**config.mk**
```make
export PLATFORM = ihp-sg13g2
export DESIGN_NAME = instruction_sequencer
export DESIGN_NICKNAME = d
export VERILOG_FILES = /design/src/rtl/cpu_pkg.sv /design/src/rtl/program_rom.sv /design/src/rtl/instruction_sequencer.sv
export SDC_FILE = /design/constraint.sdc
export NUM_CORES = 1
export LEC_CHECK = 0
export BUFFER_PORTS_ARGS = -buffer_cell sg13g2_buf_2
export CAP_MARGIN = 15
export CORE_AREA = 18 18 81 84
export CTS_CLUSTER_DIAMETER = 100
export DETAILED_ROUTE_END_ITERATION = 16
export DIE_AREA = 0 0 99 102
export PLACE_DENSITY_LB_ADDON = 0.08
export SETUP_SLACK_MARGIN = 0.15
export SYNTH_ARGS = -nofsm -noshare
export SYNTH_HDL_FRONTEND = slang
export SYNTH_SLANG_ARGS = --single-unit
export TNS_END_PERCENT = 30
```
**constraint.sdc**
```tcl
create_clock -name in_clk -period 1 [get_ports in_clk]
set_input_delay 0.2 -clock in_clk [delete_from_list [all_inputs] [get_ports in_clk]]
set_output_delay 0.2 -clock in_clk [all_outputs]
set_load 0.03 [all_outputs]
```
**src/rtl/cpu_pkg.sv**
```systemverilog
// Shared types and constants for the instruction sequencer and its program store.
// Holds the default program image that the constant ROM build is initialised from.
package cpu_pkg;

  localparam int PC_W       = 4;
  localparam int OPCODE_W   = 8;
  localparam int PROG_DEPTH = 16;

  typedef enum logic [1:0] {
    IDLE  = 2'b00,
    FETCH = 2'b01,
    EXEC  = 2'b10
  } seq_state_t;

  localparam logic [OPCODE_W-1:0] NOP = 8'h00;

  // Leftmost entry is address 15; address 3 jumps to address 10.
  localparam logic [PROG_DEPTH-1:0][OPCODE_W-1:0] DEFAULT_PROG = '{
    8'h3F, 8'h2E, 8'h0D, 8'hFC, 8'hEB, 8'hDA, 8'hC9, 8'hB8,
    8'hA7, 8'h96, 8'h85, 8'h74, 8'h1A, 8'h63, 8'h52, 8'h41
  };

  function automatic logic [PC_W-1:0] next_pc(
    input logic [PC_W-1:0] pc,
    input logic            write_pc,
    input logic            pc_sel,
    input logic [PC_W-1:0] jump_target
  );
    logic [PC_W-1:0] result;
    result = pc;
    if (write_pc) begin
      result = pc_sel ? jump_target : pc + PC_W'(1);
    end
    return result;
  endfunction

endpackage

```
**src/rtl/program_rom.sv**
```systemverilog
// 16x8 program store: combinational read; write port only with SEQ_PROG_LOAD_EN.
// Latency: read 0 cycles, write visible after the writing edge; no backpressure.
module program_rom
  import cpu_pkg::*;
(
  input  logic [PC_W-1:0]     raddr,
  output logic [OPCODE_W-1:0] rdata
`ifdef SEQ_PROG_LOAD_EN
  ,
  input  logic                clk,
  input  logic                we,
  input  logic [PC_W-1:0]     waddr,
  input  logic [OPCODE_W-1:0] wdata
`endif
);

`ifdef SEQ_PROG_LOAD_EN
  // No reset: contents must survive a sequencer reset.
  logic [OPCODE_W-1:0] mem [PROG_DEPTH];

  always_ff @(posedge clk) begin
    if (we) begin
      mem[waddr] <= wdata;
    end
  end

  assign rdata = mem[raddr];
`else
  assign rdata = DEFAULT_PROG[raddr];
`endif

endmodule

```
**src/rtl/instruction_sequencer.sv**
```systemverilog
// Fetch/execute sequencer: IDLE -> FETCH -> EXEC, 2 cycles per instruction; SEQ_PROG_LOAD_EN adds program load.
// No backpressure: run_i only gates entry to the next FETCH, an started instruction always completes.
module instruction_sequencer
  import cpu_pkg::*;
(
  input  logic                in_clk,
  input  logic                in_rst_n,
  input  logic                run_i,
  input  logic                write_pc_i,
  input  logic                pc_sel_i,
`ifdef SEQ_PROG_LOAD_EN
  input  logic                prog_we_i,
  input  logic [PC_W-1:0]     prog_addr_i,
  input  logic [OPCODE_W-1:0] prog_data_i,
`endif
  output logic [OPCODE_W-1:0] opcode_o,
  output logic                valid_o,
  output logic [PC_W-1:0]     pc_o,
  output logic [1:0]          state_o
);

  seq_state_t          state;
  logic [OPCODE_W-1:0] rom_dat;

`ifdef SEQ_PROG_LOAD_EN
  // Loading is only allowed while the sequencer is parked.
  logic mem_we;
  assign mem_we = prog_we_i && (state == IDLE);

  program_rom u_program_rom (
    .raddr (pc_o),
    .rdata (rom_dat),
    .clk   (in_clk),
    .we    (mem_we),
    .waddr (prog_addr_i),
    .wdata (prog_data_i)
  );
`else
  program_rom u_program_rom (
    .raddr (pc_o),
    .rdata (rom_dat)
  );
`endif

  assign state_o = state;

  always_ff @(posedge in_clk or negedge in_rst_n) begin
    if (!in_rst_n) begin
      state    <= IDLE;
      pc_o     <= '0;
      opcode_o <= NOP;
      valid_o  <= 1'b0;
    end else begin
      case (state)
        IDLE: begin
          valid_o <= 1'b0;
          if (run_i) begin
            state <= FETCH;
          end
        end
        FETCH: begin
          opcode_o <= rom_dat;
          valid_o  <= 1'b1;
          state    <= EXEC;
        end
        EXEC: begin
          // PC update happens whether or not we continue running.
          valid_o <= 1'b0;
          pc_o    <= next_pc(pc_o, write_pc_i, pc_sel_i, opcode_o[PC_W-1:0]);
          state   <= run_i ? FETCH : IDLE;
        end
        default: begin
          valid_o <= 1'b0;
          state   <= IDLE;
        end
      endcase
    end
  end

endmodule

```
* Yosys cells after proc, flatten, opt, wreduce, memory -nomap -nowiden *
Memories as Yosys holds them, arrays and structs flattened. A register that Yosys moved wholly into a read port is not among the register bits.
Cells that the tools add are included.

cells by class
  eq/ne operators = 3
  muxes and demuxes = 5
  add/sub/neg operators = 1
  reductions and logical operators = 3

operators by type and width
  kind                   number
  $pmux W2 S3            1
  $add A4 B1 Y4 const B  1
  $mux W4                1
  $eq A2 B1 Y1 const B   1
  $eq A2 B2 Y1 const B   1
  $logic_not A2 Y1       1
  $mux W1                2
  $mux W2                1
  $ne A2 B2 Y1 const B   1
  $reduce_and A2 Y1      1
  $logic_not A1 Y1       1

word-level totals
  memory bits (read-only) = 128
  bits in registers = 7
  memories = 1
  word-level logic and storage cells = 16

memory list
  memory            depth  width  read ports  clocked after memory_dff  wr ports  line               text
  (name not given)  16     8      1           1                         0         program_rom.sv:29  assign rdata = DEFAULT_PROG[raddr];

* Logic depth before layout (Yosys ltp) *
Gate-level depths: netlist of the first run.

  word-level depth = 2
  mapped depth = 5
  depth with buffers taken out = 4

* Cells and area by module *
Synthesis of the first run repeated with hierarchy kept, for this count alone.

unflattened totals
  cells, all modules = 77
  area, all modules = 1,482.3 µm²

by module, submodules not included
  module                 instances  area an instance (µm²)  cells each  seq. area each (µm²)
  instruction_sequencer  1          1,177.5                 54          734.8
  program_rom            1          304.8                   23          0.0

* Worst setup path after synthesis of the first run *
No wires, ideal clock.

  path type = register -> register
  start point = register pc_o[3]
  end point = register opcode_o[6]
  arrival time = 0.785 ns
  library setup time = 0.119 ns
  setup slack = 0.096 ns
  stages on the path, launching flop included = 5
  clock period less this slack = 0.904 ns
  path through = dfrbpq_1 -> inv_1 -> a21o_1 -> a221oi_1 -> mux2_1

RTL lines
  element                 line                         text
  from (decl)             instruction_sequencer.sv:18  output logic [PC_W-1:0] pc_o,
  from (signal assigned)  instruction_sequencer.sv:69  pc_o <= next_pc(pc_o, write_pc_i, pc_sel_i, opcode_o[PC_W-1:0]);
  to (decl)               instruction_sequencer.sv:16  output logic [OPCODE_W-1:0] opcode_o,

==> results of run 1 <==
==> final cells by class <==
cell class              count  area [µm²]  area share [%]
clock buffers               7        59.9            3.56
clock inverters             1        5.44           0.323
inverters                   5        29.0            1.72
multi-input cells          53         553            32.9
flip-flops and latches     15         742            44.1
repair buffers             31         294            17.5
==> power groups by stage <==
stage,clock (mW),combinational [mW],sequential (mW)
6_report,0.270,1.03,1.26
2_1_floorplan,0,0.526,1.46
4_1_cts,0.278,0.972,1.27
3_5_place_dp,0,0.964,1.28
3_3_place_gp,0,0.972,1.28
5_1_grt,0.315,1.15,1.29
==> Yosys cell counts <==
master,number
dfrbpq_1,15
o21ai_1,12
nand2_1,6
a21oi_1,5
inv_1,5
mux2_1,4
nand2b_1,4
buf_8,3
nand3_1,3
nor2b_1,3
xnor2_1,3
a221oi_1,2
nor2_1,2
nor3_1,2
a21o_1,1
a22oi_1,1
and2_1,1
and3_1,1
buf_2,1
buf_4,1
nand3b_1,1
nor4_1,1
xor2_1,1
==> sequential cells by signal, summed over array words and instances (netlist names) <==
register	cells
opcode_o	8
pc_o	4
state_o	2
valid_o	1
==> critical path, delay by kind of cell, from the launching register on <==
| family | cells | cell delay [ns] |
|---|---|---|
| buffers and inverters | 1 | 0.09 |
| AOI/OAI and AO/OA | 2 | 0.27 |
| muxes | 1 | 0.12 |
| DFF | 1 | 0.24 |
==> cells in the final DEF (no fill, tap or decap), drive strengths merged <==
cell	netlist	layout
nand2b	4	4
and2	1	1
and3	1	1
a22oi	1	1
buf	5	38
a21oi	5	5
mux2	4	4
a221oi	2	2
nand3	3	3
inv	5	6
nand3b	1	1
nor3	2	2
o21ai	12	12
nor4	1	1
nor2	2	2
dfrbpq	15	15
nor2b	3	3
xor2	1	1
nand2	6	6
xnor2	3	3
a21o	1	1
==> per-stage QoR <==
step	std cells	worst slack, ns	total power [mW]
after floorplan	78	0.128	1.98
after global placement	101	0.156	2.25
after detailed placement	101	0.141	2.24
after CTS	109	0.118	2.52
after global routing	112	0.0793	2.75
final	112	0.161	2.56
==> cells by family after synthesis <==
logic type / share of synthesized area (%)
AND/OR/NAND/NOR: 15.1
flip-flops: 52.3
buffers and inverters: 8.65
XOR/XNOR: 4.13
multiplexers: 5.16
AO/OA/AOI/OAI: 14.7
==> worst paths after layout <==
check | to | cells after the start | slack [ns]
worst max-delay path | opcode_o[6]$_DFFE_PN0P_ | 4 | 0.16
worst min-delay path | state_o[0]$_DFFE_PN0P_ | 2 | 0.16
worst max register to register | opcode_o[6]$_DFFE_PN0P_ | 4 | 0.16
worst min register to register | state_o[0]$_DFFE_PN0P_ | 1 | 0.29
max in group asynchronous | pc_o[1]$_DFFE_PN0P_ | 2 | 0.55
min in group asynchronous | pc_o[0]$_DFFE_PN0P_ | 1 | 0.27
==> metal layers <==
layer   track usage [%]  vias to the layer above
Metal2             10.6                      271
Metal3             6.06                        2
Metal5                0                        -
Metal4                0                        0
Metal1                -                      349
==> what timing repair did <==
item / CTS / global route
pin swaps: 0 / 2
setup buffers: 0 / 3
endpoints found under the setup margin: 3 / 12
resized for setup: 2 / 4
hold buffers: 0 / 0
==> metrics.txt, run 1 <==
status finished clean; filler instances 270; peak supply drop 8.94 mV; Setup-failing EPs final 0; CP startpoint kind flop; Rows 17; Pins Over Slew Limit 0; number of global-route vias before repair 675; die height 102 µm; FF-to-FF Start pc_o[3]$_DFFE_PN0P_; # Taps 0; slowest CP cell dfrbpq_2; H-tree depth 2; max layer used Metal4; Synth Register Bits 15; max_cap viols 0; Seq pwr share 49.2%; Top Ports 20; clock share of power 10.5%; grt ovf 0; Tcrit/Tclk final 83.9%; Final TNS setup 0 ns; synthesis-to-layout area growth 19.7%; Routability Congestion 0.455; clk slew on worst S/H paths 0.05 ns; vias 622; Overall Global Routing Usage 4.05%; total CTS buffers 5; top cells by area, synth dfrbpq_1 52%, o21ai_1 7.7%, mux2_1 5.2%; diodes inserted 0; die area 0.0101 mm²; min Tclk post-route 0.839 ns; Yosys warning count 1; drt drc 0; Sw Pwr 0.862 mW; top cell type's share of synthesized area 52.3%; Worst-Margin Slew 0.184 ns; initial antenna violation count 0; DR pass1 iterations 4; post-synth top area cell dfrbpq_1; Max Buffers Root-to-Sink 2; Metal4 wire len 38 µm; CTS sink cnt 15; DRT Metal2 WL 1510 µm; drt via density 5.55; WL Metal3 1050 µm; P_int 1.70 mW; count of cell types in the netlist 23; Skew-Pair Late Insertion Delay 0.18 ns; Slew HR 92.7%; design area 0.00168 mm²; endpoints failing hold 0; Hold Worst Slack 0.164 ns; Gate power share 40.3%; fmax 1190 MHz; syn avg cell area 18.0 µm²; Die X 99 µm; Nets 116; synthesized net count 83; root buf cell buf_2; 1st-iter DRT viols 43; HPWL after detailed placement 1980 µm; placed inst area 0.00157 mm²; leakage 150 nW; CTS tree built; Power Dens Cells 1520 mW/mm²; initial core utilization 35.1%; fraction of layout cells with a size suffix above 1 31.3%; wire per inst 23.2 µm; worst path cell trace inv_1, a21o_1, a221oi_1, mux2_1; CP arrival 0.90 ns; type of the most critical hold path in -> reg; pin count of the biggest net entering global routing 9; critical path startpoint pc_o[3]$_DFFE_PN0P_; CORE AREA 0.00401 mm²; final wirelength 2600 µm; crit end category flop; switch share 33.6%; Final Core Density 42.0%; first-pass GRT wire length 4340 µm; max-fanout violation count 0; CP Data Required Time 1.06 ns; Port Buf Inserts 19; Post-Synthesis Cells 78; DRT antenna net count 0; Crit path largest cell delay 0.24 ns; Worst Skew 0.00944 ns; HP Start run_i; post-synthesis cell area 0.00141 mm²; crit-path max FO 8; Seq/Total Area, Yosys 52.3%; RSZ-0062 raised after global routing yes; critical path type reg -> reg
Power figures use the tool's default switching activity.
==> inputs of run 2 (changes only) <==
--- a/config.mk
+++ b/config.mk
@@ -5,6 +5,7 @@
 export SDC_FILE = /design/constraint.sdc
 export NUM_CORES = 1
 export LEC_CHECK = 0
+export ABC_AREA = 1
 export BUFFER_PORTS_ARGS = -buffer_cell sg13g2_buf_2
 export CAP_MARGIN = 15
 export CORE_AREA = 18 18 81 84
==> constraint.sdc (replaced) <==
create_clock -name in_clk -period 0.8 [get_ports in_clk]
set_input_delay 0.16 -clock in_clk [delete_from_list [all_inputs] [get_ports in_clk]]
set_output_delay 0.16 -clock in_clk [all_outputs]
set_load 0.03 [all_outputs]
==> run 2 against run 1 <==
Core utilization is 7.6 points higher. Via count rose by 22%. Global-route usage increased by 0.41 points. Count of clock-buffer cells in the layout fell by 1. Critical endpoint is now opcode_o[4]$_DFFE_PN0P_. Clock power up 16%. Routed wire length up 13%. Critical path type unchanged.
==> metrics.txt, run 2 <==
leakage 136 nW; crit end category flop; Slew HR 94.1%; post-synth top area cell dfrbpq_1; H-tree depth 2; RSZ-0062 raised after global routing yes; fraction of layout cells with a size suffix above 1 39.4%; Skew-Pair Late Insertion Delay 0.18 ns; CP arrival 0.83 ns; status finished clean; multiplexer share of the synthesized area 0%; Post-Synthesis Cells 98; initial antenna violation count 0; synthesis-to-layout area growth 37.2%; # Taps 0; Hold EP state_o[0]$_DFFE_PN0P_; root buf cell buf_2; r2r setup slk 0.04 ns; total CTS buffers 5; Power Dens Cells 1680 mW/mm²; initial core utilization 36.2%; CP startpoint kind flop; area fraction in compound gates after synthesis 13.4%; type of the most critical hold path in -> reg; count of cell types in the netlist 18; synth cell count leaders 28 x nand2_1, 15 x dfrbpq_1, 12 x nor2_1, 11 x a21oi_1, 8 x inv_1; worst reg-to-reg path cell count 6; Pins Over Slew Limit 0; post-synthesis cell area 0.00145 mm²; Synth Register Bits 15; largest family of logic cells by synthesized area simple AND/OR/NAND/NOR gates; DRT antenna net count 0; Nets 147; Top Ports 20; ys flop type dfrbpq_1; die area 0.0101 mm²; clk slew on worst S/H paths 0.05 ns; fmax 1310 MHz; Die X 99 µm; endpoints failing hold 0; die height 102 µm; Final Core Density 49.6%; Largest register FFs 8; CTS sink cnt 15; count leader, synth nand2_1; Rows 17; Post-Layout Cell Count 142; 1st-iter DRT viols 22; most frequent cells in the layout 24 x nand2_1, 20 x buf_2, 16 x buf_1; worst r2r dst opcode_o[4]$_DFFE_PN0P_; crit-path max FO 6; Port Buf Inserts 19; DR pass1 iterations 3; final wirelength 2930 µm; Routability Congestion 0.455; max_cap viols 0; Seq/Total Area, Yosys 50.7%; critical path type reg -> reg; syn avg cell area 14.8 µm²; vias 757; CP Data Required Time 0.87 ns; HPWL after detailed placement 2210 µm; top cells by area, synth dfrbpq_1 51%, nand2_1 14%, a21oi_1 6.9%; diodes inserted 0; peak supply drop 32.8 mV; Hold Worst Slack 0.123 ns; Simple-Gate Fraction of Synth Area 25.4%; CORE AREA 0.00401 mm²; HP Start run_i; number of global-route vias before repair 812; drt drc 0; Yosys warning count 1; Tcrit/Tclk final 95.3%; Worst Skew 0.00689 ns; Max Buffers Root-to-Sink 2; drt via density 5.33; Inst Count DP 122; Setup-failing EPs final 0; pin count of the biggest net entering global routing 9; grt ovf 0; max-fanout violation count 0; Hold Path Depth 2; CTS tree built; Worst-Margin Slew 0.147 ns; Top reg by flops opcode_o; wire per inst 20.6 µm; top cell type's share of synthesized area 50.7%; most common cell after layout, fill and taps aside nand2_1; Overall Global Routing Usage 4.45%; XOR/XNOR Fraction of Synth Area 2.00%; synthesized net count 103; first-pass GRT wire length 4820 µm; post-cts hold buffer count 0; min Tclk post-route 0.762 ns; FF-to-FF Start pc_o[0]$_DFFE_PN0P_
run 2: cell count changes after synthesis, sizes merged, moves of 3 or more:
cell    change
a21oi       +8
inv         +5
mux2        -4
nand2      +23
nand2b      -3
nor2       +12
o21ai       -6
run 2: how the worst max path moves through the flow:
stage          slack (ns)                start                 endpoint
2_1_floorplan        0.08  pc_o[0]$_DFFE_PN0P_  opcode_o[4]$_DFFE_PN0P_
3_3_place_gp         0.04  pc_o[0]$_DFFE_PN0P_      pc_o[3]$_DFFE_PN0P_
3_5_place_dp         0.05  pc_o[0]$_DFFE_PN0P_      pc_o[3]$_DFFE_PN0P_
4_1_cts              0.04  pc_o[0]$_DFFE_PN0P_  opcode_o[4]$_DFFE_PN0P_
5_1_grt             -0.03  pc_o[0]$_DFFE_PN0P_  opcode_o[4]$_DFFE_PN0P_
6_report             0.04  pc_o[0]$_DFFE_PN0P_  opcode_o[4]$_DFFE_PN0P_
run 2: final cells by class:
| type | instances | area [µm²] |
|---|---|---|
| clock buffers | 6 | 52.6 |
| flip-flops and latches | 15 | 749 |
| clock inverters | 1 | 5.44 |
| repair buffers | 40 | 484 |
| multi-input cells | 70 | 626 |
| inverters | 10 | 70.8 |
| fillers | 257 | 2020 |
run 2: routing by layer:
layer	wire, µm	up-vias	global-route usage (%)
Metal1	-	413	-
Metal2	1620	340	10.7
Metal3	1300	4	7.40
Metal4	13	0	0
Metal5	0	-	0
run 2: logic make-up (layout without fill, tap and decap cells):
logic type / count (synthesis) / count (layout)
buf+inv: 13 / 57
compound gates: 20 / 20
flops: 15 / 15
xor+xnor: 2 / 2
simple gates: 48 / 48
run 2: through the flow:
step | instance area (µm²) | power [mW] | setup WS [ns] | setup TNS [ns]
6_report | 1990 | 3.35 | 0.0376 | 0
5_1_grt | 1990 | 3.55 | -0.0303 | -0.0677
4_1_cts | 1880 | 3.21 | 0.0401 | 0
3_5_place_dp | 1670 | 2.67 | 0.0454 | 0
3_3_place_gp | 1670 | 2.66 | 0.0371 | 0
2_1_floorplan | 1470 | 2.30 | 0.0794 | 0
run 2: critical path, cell delays in order (launching register included):
cell	delay, ns
dfrbpq_2	0.23
buf_2	0.09
xnor2_1	0.10
nand2_1	0.10
nand2_1	0.05
nand2_1	0.05
nand2_1	0.04
run 2: where the power goes:
group,switching [mW],internal [mW],total (mW)
combinational,0.789,0.687,1.48
sequential,0.157,1.40,1.56
clock,0.172,0.141,0.314
total,1.12,2.23,3.35
run 2: timing repair:
item,CTS,global route
endpoints found under the setup margin,26,27
resized for setup,10,18
pin swaps,2,1
setup buffers,11,2
==> inputs of run 3 (changes only) <==
==> constraint.sdc (replaced) <==
create_clock -name in_clk -period 0.8 [get_ports in_clk]
set_input_delay 0.16 -clock in_clk [delete_from_list [all_inputs] [get_ports in_clk]]
set_output_delay 0.16 -clock in_clk [all_outputs]
set_load 0.1 [all_outputs]
==> run 3 against run 2 <==
Worst hold slack lost 0.0042 ns. Die area unchanged. Combinational power up 72%. Count of clock-buffer cells in the layout is 1 higher. Core utilization grew 5.7 points. Fmax is 0.24% lower. Clock power grew 8.6%. Worst setup slack got worse by 0.0018 ns. Critical path type unchanged. Largest power group is now combinational cells. Highest routed layer unchanged.
==> metrics.txt, run 3 (synthesis gave the netlist of run 2 again) <==
HPWL after detailed placement 2210 µm; switch share 42.2%; Slew HR 94.7%; Top reg by flops opcode_o; DR pass1 iterations 4; Inst Count DP 124; max_cap viols 0; Skew-Pair Late Insertion Delay 0.19 ns; die height 102 µm; endpoints failing hold 0; Die X 99 µm; grt ovf 0; critical path type reg -> reg; Port Buf Inserts 19; CP Data Required Time 0.86 ns; CTS tree built; initial antenna violation count 0; Nets 150; wire per inst 21.3 µm; CP arrival 0.82 ns; final wirelength 3110 µm; Worst-Margin Slew 0.133 ns; vias 765; # Taps 0; H-tree depth 2; filler instances 226; Sw Pwr 1.89 mW; Tcrit/Tclk final 95.5%; CORE AREA 0.00401 mm²; max-fanout violation count 0; drt drc 0; CP startpoint kind flop; Rows 17; root buf cell buf_2; first-pass GRT wire length 4990 µm; Largest register FFs 8; initial core utilization 36.2%; status finished clean; Seq pwr share 35.7%; Max Buffers Root-to-Sink 2; min Tclk post-route 0.764 ns; 1st-iter DRT viols 51; crit-path max FO 7; DRT antenna net count 0; type of the most critical hold path in -> reg; CTS sink cnt 15; Top Ports 20; clk slew on worst S/H paths 0.05 ns; peak supply drop 15.4 mV; diodes inserted 0; number of global-route vias before repair 799; leakage 132 nW; fraction of layout cells with a size suffix above 1 39.7%; die area 0.0101 mm²; synthesis-to-layout area growth 53.1%; Power Dens Cells 2020 mW/mm²; fmax 1310 MHz; placed inst area 0.00166 mm²; RSZ-0062 raised after global routing yes; most common cell after layout, fill and taps aside nand2_1; Setup-failing EPs final 0; Pwr Total 4.48 mW; Overall Global Routing Usage 4.81%; crit end category flop; Routability Congestion 0.455; pin count of the biggest net entering global routing 9; drt via density 5.24; Pins Over Slew Limit 0; post-cts hold buffer count 0; total CTS buffers 5; design area 0.00222 mm²; clock share of power 7.6%; P_int 2.59 mW; Post-Layout Cell Count 146; most frequent cells in the layout 24 x nand2_1, 17 x buf_1, 15 x buf_8; Worst Skew 0.00349 ns; Gate power share 56.7%
==> run 3: area by class of cell <==
cell class                 instances  area, µm²  share of cell area (%)
multi-input combinational         70        631                    28.5
inverter                          10       68.9                    3.11
sequential                        15        748                    33.7
timing repair buffer              43        706                    31.8
clock buffer                       7       59.9                    2.70
clock inverter                     1       5.44                   0.245
==> run 3: stage by stage <==
stage	utilization (%)	hold slack (ns)	worst slack [ns]	setup TNS, ns
floorplan	-	0.250	-0.0708	-0.503
global placement	41.4	0.268	0.0174	0
detailed placement	41.4	0.269	0.0121	0
CTS	51.8	0.111	0.0516	0
global route	55.3	0.0898	-0.0276	-0.123
finish	55.3	0.119	0.0358	0
==> run 3: worst max-delay path, stage by stage (launching register included) <==
cell and delay [ns]:
dfrbpq_2 0.22, inv_1 0.05, nand2_2 0.11, buf_2 0.12, nor2_1 0.05, a21oi_1 0.04, o21ai_1 0.04
==> run 3: path summary, 6_finish.rpt <==
check	startpoint	to	slack (ns)	cells after the start
max reg2reg	state_o[1]$_DFFE_PN0P_	opcode_o[1]$_DFFE_PN0P_	0.04	6
min reg2reg	state_o[1]$_DFFE_PN0P_	state_o[1]$_DFFE_PN0P_	0.30	1
max	state_o[1]$_DFFE_PN0P_	opcode_o[1]$_DFFE_PN0P_	0.04	6
min	run_i	state_o[0]$_DFFE_PN0P_	0.12	2
min in group asynchronous	in_rst_n	opcode_o[7]$_DFFE_PN0P_	0.24	1
max in group asynchronous	in_rst_n	pc_o[1]$_DFFE_PN0P_	0.43	2
==> run 3: power groups by stage <==
stage / combinational, mW / sequential [mW] / clock [mW]
6_report: 2.54 / 1.60 / 0.341
4_1_cts: 2.37 / 1.57 / 0.350
2_1_floorplan: 0.513 / 2.48 / 0
3_3_place_gp: 1.77 / 1.57 / 0
5_1_grt: 2.68 / 1.63 / 0.392
3_5_place_dp: 1.76 / 1.58 / 0
==> run 3: timing repair <==
item,in CTS,in global routing
setup endpoints to repair,27,27
setup buffers,8,6
pin swaps,3,5
gates cloned,0,0
gates resized for setup,40,15
==> run 3: layer usage <==
layer,routed length [µm],track usage (%)
Metal3,1300,7.54
Metal4,27,0
Metal5,0,0
Metal2,1790,12.1
